==> src/rtl/pwm_capture.sv <==
// pwm_capture: recovers the duty value of a PWM waveform built from a 2^W-step
// ramp advancing on the shared tick strobe. High ticks are counted over one full
// ramp period and published with a one-cycle valid strobe plus line status.
// The "static" status output is named is_static because static is a reserved
// word in SystemVerilog.
module pwm_capture #(
    parameter int W           = 8,
    parameter int SYNC_STAGES = 2
) (
    input  logic         clk,
    input  logic         rst,
    input  logic         en,
    input  logic         tick,
    input  logic         pwm_in,
    output logic [W-1:0] value,
    output logic         valid,
    output logic         level,
    output logic         is_static
);

    logic [SYNC_STAGES-1:0] sync_q;
    logic                   pwm_s;

    // Window timer runs down from 2^W-1; terminal count 0 marks the final tick.
    logic [W-1:0]           ticks_left;
    logic [W:0]             high_cnt;
    logic                   prev;
    logic                   primed;
    logic                   edge_seen;

    logic                   qtick;
    logic                   win_end;
    logic                   edge_now;
    logic [W:0]             high_sum;
    logic [W-1:0]           duty_sat;

    assign pwm_s    = sync_q[SYNC_STAGES-1];
    assign qtick    = en & tick;
    assign win_end  = qtick & (ticks_left == '0);
    assign edge_now = primed & (pwm_s ^ prev);
    // High count including the current tick; a constant-high window reaches 2^W.
    assign high_sum = high_cnt + (W+1)'(pwm_s);
    assign duty_sat = high_sum[W] ? '1 : high_sum[W-1:0];

    // Metastability synchronizer for the asynchronous PWM line, free-running on clk.
    always_ff @(posedge clk or posedge rst) begin
        if (rst) begin
            sync_q <= '0;
        end else begin
            sync_q <= {sync_q[SYNC_STAGES-2:0], pwm_in};
        end
    end

    // Window measurement: tick timer, high-tick count and edge tracking.
    always_ff @(posedge clk or posedge rst) begin
        if (rst) begin
            ticks_left <= '1;
            high_cnt   <= '0;
            prev       <= 1'b0;
            primed     <= 1'b0;
            edge_seen  <= 1'b0;
        end else if (!en) begin
            // prev is kept, but primed is cleared so it is not compared again
            // until a fresh qualified tick has reloaded it.
            ticks_left <= '1;
            high_cnt   <= '0;
            primed     <= 1'b0;
            edge_seen  <= 1'b0;
        end else if (tick) begin
            prev   <= pwm_s;
            primed <= 1'b1;
            if (win_end) begin
                ticks_left <= '1;
                high_cnt   <= '0;
                edge_seen  <= 1'b0;
            end else begin
                ticks_left <= ticks_left - 1'b1;
                high_cnt   <= high_sum;
                edge_seen  <= edge_seen | edge_now;
            end
        end
    end

    // Publish registers: load on the window-final tick, valid follows for one cycle.
    always_ff @(posedge clk or posedge rst) begin
        if (rst) begin
            value     <= '0;
            valid     <= 1'b0;
            level     <= 1'b0;
            is_static <= 1'b1;
        end else begin
            valid <= win_end;
            if (win_end) begin
                value     <= duty_sat;
                level     <= pwm_s;
                is_static <= ~(edge_seen | edge_now);
            end
        end
    end

endmodule

==> config.mk <==
export PLATFORM = ihp-sg13g2
export DESIGN_NAME = pwm_capture
export DESIGN_NICKNAME = d
export VERILOG_FILES = /design/src/rtl/pwm_capture.sv
export SDC_FILE = /design/constraint.sdc
export NUM_CORES = 1
export LEC_CHECK = 0
export BUFFER_PORTS_ARGS = -buffer_cell sg13g2_buf_2
export CAP_MARGIN = 5
export CORE_UTILIZATION = 52
export CTS_CLUSTER_DIAMETER = 100
export DETAILED_ROUTE_END_ITERATION = 16
export PLACE_DENSITY = 0.77
export RECOVER_POWER = 25
export SLEW_MARGIN = 20
export SYNTH_ARGS = -nofsm -noshare
export SYNTH_HDL_FRONTEND = slang
export SYNTH_SLANG_ARGS = --single-unit
export TNS_END_PERCENT = 50
==> constraint.sdc <==
create_clock -name clk -period 1.1 [get_ports clk]
set_input_delay 0.11 -clock clk [delete_from_list [all_inputs] [get_ports clk]]
set_output_delay 0.11 -clock clk [all_outputs]
set_load 0.01 [all_outputs]
==> results of run 1 <==
[Yosys cell counts, drive strengths merged (5+ instances only)]
master	count	area, sq um
a21o	7	88.9
a21oi	6	54.4
a22oi	8	86.8
and2	5	45.4
buf	5	68.9
dfrbpq	33	1620
inv	18	98.0
nand2	14	102
nand3	6	54.4
nand4	6	65.3
nor2	12	87.1
nor3	5	45.4
o21ai	15	136
xor2	11	160
[timing repair]
action | CTS | global route
endpoints found under the hold margin | 1 | 0
gates resized for setup | 0 | 17
setup buffers | 0 | 6
hold buffers | 1 | 0
setup endpoints to repair | 0 | 19
[routing by layer]
metal | GRT usage | vias to the layer above | share of wire
Metal1 | - | 703 | -
Metal3 | 0.0829 | 43 | 0.41
Metal5 | 0 | - | 0
Metal4 | 0.00161 | 0 | 0.040
Metal2 | 0.158 | 593 | 0.55
[power breakdown]
| group | internal, mW | switching, mW |
|---|---|---|
| sequential | 1.61 | 0.0109 |
| combinational | 0.0382 | 0.0599 |
| clock | 0.318 | 0.286 |
| total | 1.97 | 0.357 |
[registers in the layout (all words and copies together), names as in the netlist]
signal,flops
sync_q,2
edge_seen,1
high_cnt,9
value,8
valid,1
level,1
ticks_left,8
is_static,1
primed,1
prev,1
[worst min-delay path, cell delays in order]
cell and delay (ns):
buf_2 0.08, o21ai_1 0.04, inv_1 0.03
[cell type report]
type	count	share of cell area
clock buffer	9	0.0381
clock inverter	7	0.0111
inverter	18	0.0291
multi-input combinational	108	0.317
sequential	33	0.475
timing repair buffer	51	0.130
[metrics by stage]
step / setup TNS [ns] / hold WS [ns] / worst slack, ns
final: 0 / 0.0701 / 0.0353
after detailed placement: 0 / 0.187 / 0.0167
after global placement: 0 / 0.184 / 0.0702
after CTS: 0 / 0.0620 / 0.00288
after global routing: -0.0815 / 0.0625 / -0.0177
after floorplan: 0 / 0.142 / 0.0167
[cells by family after synthesis]
kind of cell	Yosys count	synth area share
compound gates	37	0.133
xor+xnor	12	0.0607
buf+inv	23	0.0582
flops	33	0.563
simple gates	59	0.185
[worst min path at each step]
stage	endpoint	depth (start not counted)
6_report	primed$_DFFE_PP0P_	3
5_1_grt	primed$_DFFE_PP0P_	3
4_1_cts	primed$_DFFE_PP0P_	3
3_5_place_dp	sync_q[1]$_DFF_PP0_	0
3_3_place_gp	sync_q[1]$_DFF_PP0_	0
2_1_floorplan	sync_q[0]$_DFF_PP0_	0
==> impl_metrics.tcl, run 1 <==
set metrics [dict create \
    die-area_sq_mm 0.0119 \
    crit_end "value[3]$_DFFE_PP0P_" \
    regArea_sq_mm 0.00163 \
    wl_metal4_um 187 \
    layout_commonest_cell "buf_1" \
    numCtsBuffers 9 \
    fin_crit_sh 0.968 \
    start_kind "flop" \
    drtPass1Iterations 4 \
    viasPerCell 5.92 \
    cp.required_ns 1.19 \
    tap_cells 0 \
    placed_area_sq_mm 0.00315 \
    clk_pin_slew_ns 0.04 \
    critPathMaxStageDelay_ns 0.21 \
    wl_um 4660 \
    path_class "reg2reg" \
    grt.overflow.total 0 \
    p_leak_nw 133 \
    hold_path_class "in2reg" \
    crit_cells 5 \
    synth_flop_cell "dfrbpq_1" \
    hpwlAfterDp_um 3470 \
    crit_path_top_delay_cell "dfrbpq_2" \
    cp_cell_sequence "and4_1 -> nand4_1 -> xor2_1 -> buf_2 -> a22oi_1" \
    htree_levels 3 \
    num_io_pins 16 \
    initial_utilization 0.541 \
    fanout_violations 0 \
    wl_metal3_um 1910 \
    worstRegToRegCells 5 \
    drive_gt1_frac 0.186 \
    rsz0062_at_grt "true" \
    ant_nets 0 \
    first_global_vias 1318 \
    grt_start_max_net_pins 9 \
    setup_viol 0 \
    row_count 19 \
    wire_per_inst_um 20.6 \
    drt_iter0_drc 117 \
    yosysSeqAreaShare 0.563 \
    grt.total_usage 0.0580 \
    stdcell_count 226 \
    final_core_util 0.647 \
    synth_cells 164 \
    worst_pin_slew_ns 0.228 \
    vdd_ir_drop_max_mv 7.65 \
    hp-start "en" \
    syn_area_per_cell_sq_um 17.5 \
    antenna_found_initial 0 \
    crit_fanout 4 \
    gp_congestion 0.466 \
    dp_cells 203 \
    synth_fp_nets 169 \
    syn_to_final_growth_pct 19.6 \
    status "finished clean" \
    power.density_mw_per_mm2 676 \
    ys_ff_latch 33 \
    nNetsFinal 226 \
    regToRegSetupSlack_ns 0.04 \
    remaining_drc_errors 0 \
    num_vias 1339 \
    period_minus_slack_ns 1.06 \
    nFillCells 280 \
    die_w_um 109 \
    fin_total_pwr_mw 2.32 \
    clock_latency_ns 0.22 \
    cp_top_family "simple AND/OR/NAND/NOR gates" \
    worstPathArrival_ns 1.15 \
    crit_buf_inv 1 \
    yosysWarnings 1 \
    ys_types 24 \
    rr_startpoint "high_cnt[2]$_DFFE_PP0P_" \
    rr_endpoint "value[3]$_DFFE_PP0P_" \
    cts_buffer_depth 2 \
    cts_root_buf "buf_4" \
    grt_pass1_wl_um 7650 \
    maxCapViolations 0 \
    cp-end-kind "flop" \
    design_area_sq_mm 0.00343 \
    mostFrequentLayoutCells "buf_1, dfrbpq_1, inv_1, buf_2, o21ai_1" \
    finalHoldViolations 0 \
    io_buffers 15 \
    cts_tree "done" \
    syn_area_sq_mm 0.00287 \
    relSlewSlack 0.909 \
    slew_violations 0 \
    crit_path_start "high_cnt[2]$_DFFE_PP0P_" \
    die_y_um 109 \
    skew_ns 0.00379 \
    diodes 0 \
    metal2Wirelength_um 2560 \
    multi_input_area_sq_mm 0.00109 \
    cts.sinks 33 \
    coreArea_sq_mm 0.00531 \
    fmax_mhz 939 \
]
Power figures use the tool's default switching activity.
==> run 2, diff against run 1 <==
--- a/config.mk
+++ b/config.mk
@@ -7,7 +7,7 @@
 export LEC_CHECK = 0
 export BUFFER_PORTS_ARGS = -buffer_cell sg13g2_buf_2
 export CAP_MARGIN = 5
-export CORE_UTILIZATION = 52
+export CORE_UTILIZATION = 55
 export CTS_CLUSTER_DIAMETER = 100
 export DETAILED_ROUTE_END_ITERATION = 16
 export PLACE_DENSITY = 0.77
==> constraint.sdc (replaced) <==
create_clock -name clk -period 1.3 [get_ports clk]
set_input_delay 0 -clock clk [delete_from_list [all_inputs] [get_ports clk]]
set_output_delay 0 -clock clk [all_outputs]
set_load 0.01 [all_outputs]
==> run 2 against run 1 <==
  * Global-route usage decreased by 0.28 points
  * Largest cell class unchanged
  * Worst hold slack improved by 0.068 ns
  * Largest power group unchanged
  * Combinational power decreased by 26%
==> impl_metrics.tcl, run 2 (synthesized netlist as in run 1, its figures left out) <==
set metrics [dict create \
    fanout_violations 0 \
    remaining_drc_errors 0 \
    crit_path_start "sync_q[1]$_DFF_PP0_" \
    wl_um 4180 \
    worstRegToRegCells 5 \
    mostFrequentLayoutCells "dfrbpq_1, inv_1, buf_2, o21ai_1, nand2_1" \
    path_class "reg2reg" \
    combPwrFrac 0.037 \
    p_sw_frac 0.151 \
    cts_root_buf "buf_4" \
    cts_tree "done" \
    regMostFlops "high_cnt" \
    clk_pin_slew_ns 0.04 \
    tap_cells 0 \
    antenna_found_initial 0 \
    numCtsBuffers 9 \
    cp.required_ns 1.39 \
    setup_ws_ns 0.139 \
    vdd_ir_drop_max_mv 5.55 \
    wl_metal3_um 1790 \
    slew_violations 0 \
    clockPowerShare 0.259 \
    grt_pass1_wl_um 7080 \
    skew_ns 0.00536 \
    cts_buffer_depth 2 \
    wl_metal4_um 69 \
    initial_utilization 0.590 \
    final_core_util 0.673 \
    p_int_mw 1.66 \
    syn_to_final_growth_pct 14.1 \
    crit_end "value[4]$_DFFE_PP0P_" \
    relSlewSlack 0.879 \
    drt_iter0_drc 60 \
    power.density_mw_per_mm2 596 \
    drtPass1Iterations 4 \
    row_count 18 \
    net-switching-power_uw 294 \
    io_buffers 15 \
    period_minus_slack_ns 1.16 \
    cp-end-kind "flop" \
    grt.overflow.total 0 \
    worstPathArrival_ns 1.25 \
    regToRegSetupSlack_ns 0.14 \
    start_kind "flop" \
    crit_fanout 8 \
    nNetsFinal 208 \
    clock_latency_ns 0.21 \
    hold_path_class "in2async" \
    setup_viol 0 \
    maxCapViolations 0 \
    die-area_sq_mm 0.0115 \
    metal2Wirelength_um 2320 \
    layout_commonest_cell "dfrbpq_1" \
    cts.sinks 33 \
    wire_per_inst_um 20.1 \
    p_leak_nw 118 \
    rsz0062_at_grt "false" \
    grt.total_usage 0.0552 \
    tns_ns 0 \
    place_ws_ns 0.152 \
    worst_pin_slew_ns 0.303 \
    status "finished clean" \
    largest_reg_flops 9 \
    p_seq_frac 0.704 \
    die_y_um 107 \
    num_vias 1214 \
    gp_congestion 0.453 \
    postCtsSetupBuffers 0 \
    num_io_pins 16 \
    viasPerCell 5.84 \
    grt_start_max_net_pins 9 \
    first_global_vias 1268 \
    ant_nets 0 \
    top_regs "high_cnt (9), ticks_left (8), value (8)" \
    finalHoldViolations 0 \
    drive_gt1_frac 0.135 \
    die_w_um 107 \
    fin_crit_sh 0.893 \
    fmax_mhz 861 \
    rr_endpoint "value[4]$_DFFE_PP0P_" \
    diodes 0 \
    coreArea_sq_mm 0.00487 \
    htree_levels 3 \
    rr_startpoint "sync_q[1]$_DFF_PP0_" \
    hpwlAfterDp_um 3260 \
]
## run 2: cell types whose count changed in the layout (fill, tap and decap cells not counted), sizes merged
| cell | previous run | this run |
|---|---|---|
| buf | 59 | 39 |
| dlygate4sd3 | 1 | 3 |
## run 2: what timing repair did
action | in CTS | in global routing
hold buffers | 3 | 0
resized for setup | 0 | 0
hold endpoints to repair | 3 | 0
## run 2: worst min-delay path by stage
stage | startpoint | to
3_5_place_dp | pwm_in | sync_q[0]$_DFF_PP0_
6_report | rst | ticks_left[3]$_DFFE_PP1P_
5_1_grt | rst | ticks_left[4]$_DFFE_PP1P_
4_1_cts | rst | ticks_left[3]$_DFFE_PP1P_
2_1_floorplan | pwm_in | sync_q[0]$_DFF_PP0_
3_3_place_gp | pwm_in | sync_q[0]$_DFF_PP0_
## run 2: cell type report
type,instances,area (sq um)
Fill cell,234,1590
Clock inverter,7,38.1
Inverter,18,98.0
Sequential cell,33,1620
Clock buffer,9,131
Timing Repair Buffer,33,305
Multi-Input combinational cell,108,1090
## run 2: stage by stage
| step | std cells | hold WS [ns] | cell area (sq um) | total power [mW] |
|---|---|---|---|---|
| finish | 208 | 0.139 | 3270 | 1.95 |
| detailed placement | 189 | 0.0917 | 3060 | 1.46 |
| floorplan | 164 | 0.0322 | 2870 | 1.43 |
| global placement | 189 | 0.0910 | 3060 | 1.45 |
| CTS | 208 | 0.145 | 3280 | 1.97 |
| global route | 208 | 0.154 | 3270 | 2.01 |
## run 2: power groups by stage
stage / logic (mW) / registers (mW) / clock network [mW]
4_1_cts: 0.0734 / 1.37 / 0.520
3_5_place_dp: 0.0677 / 1.39 / 0
3_3_place_gp: 0.0642 / 1.39 / 0
6_report: 0.0726 / 1.37 / 0.505
2_1_floorplan: 0.0441 / 1.38 / 0
5_1_grt: 0.0812 / 1.38 / 0.553
## run 2: worst max-delay path, stage by stage (launching register included)
cell,delay [ns]
dfrbpq_1,0.27
and4_1,0.21
nand4_1,0.14
xor2_1,0.21
buf_2,0.16
a22oi_1,0.06
## run 2: metal layers
layer,vias to the layer above,track usage,part of all wire
Metal5,-,0,0
Metal4,0,0,0.017
Metal3,14,0.0850,0.43
Metal2,532,0.143,0.56
Metal1,668,-,-
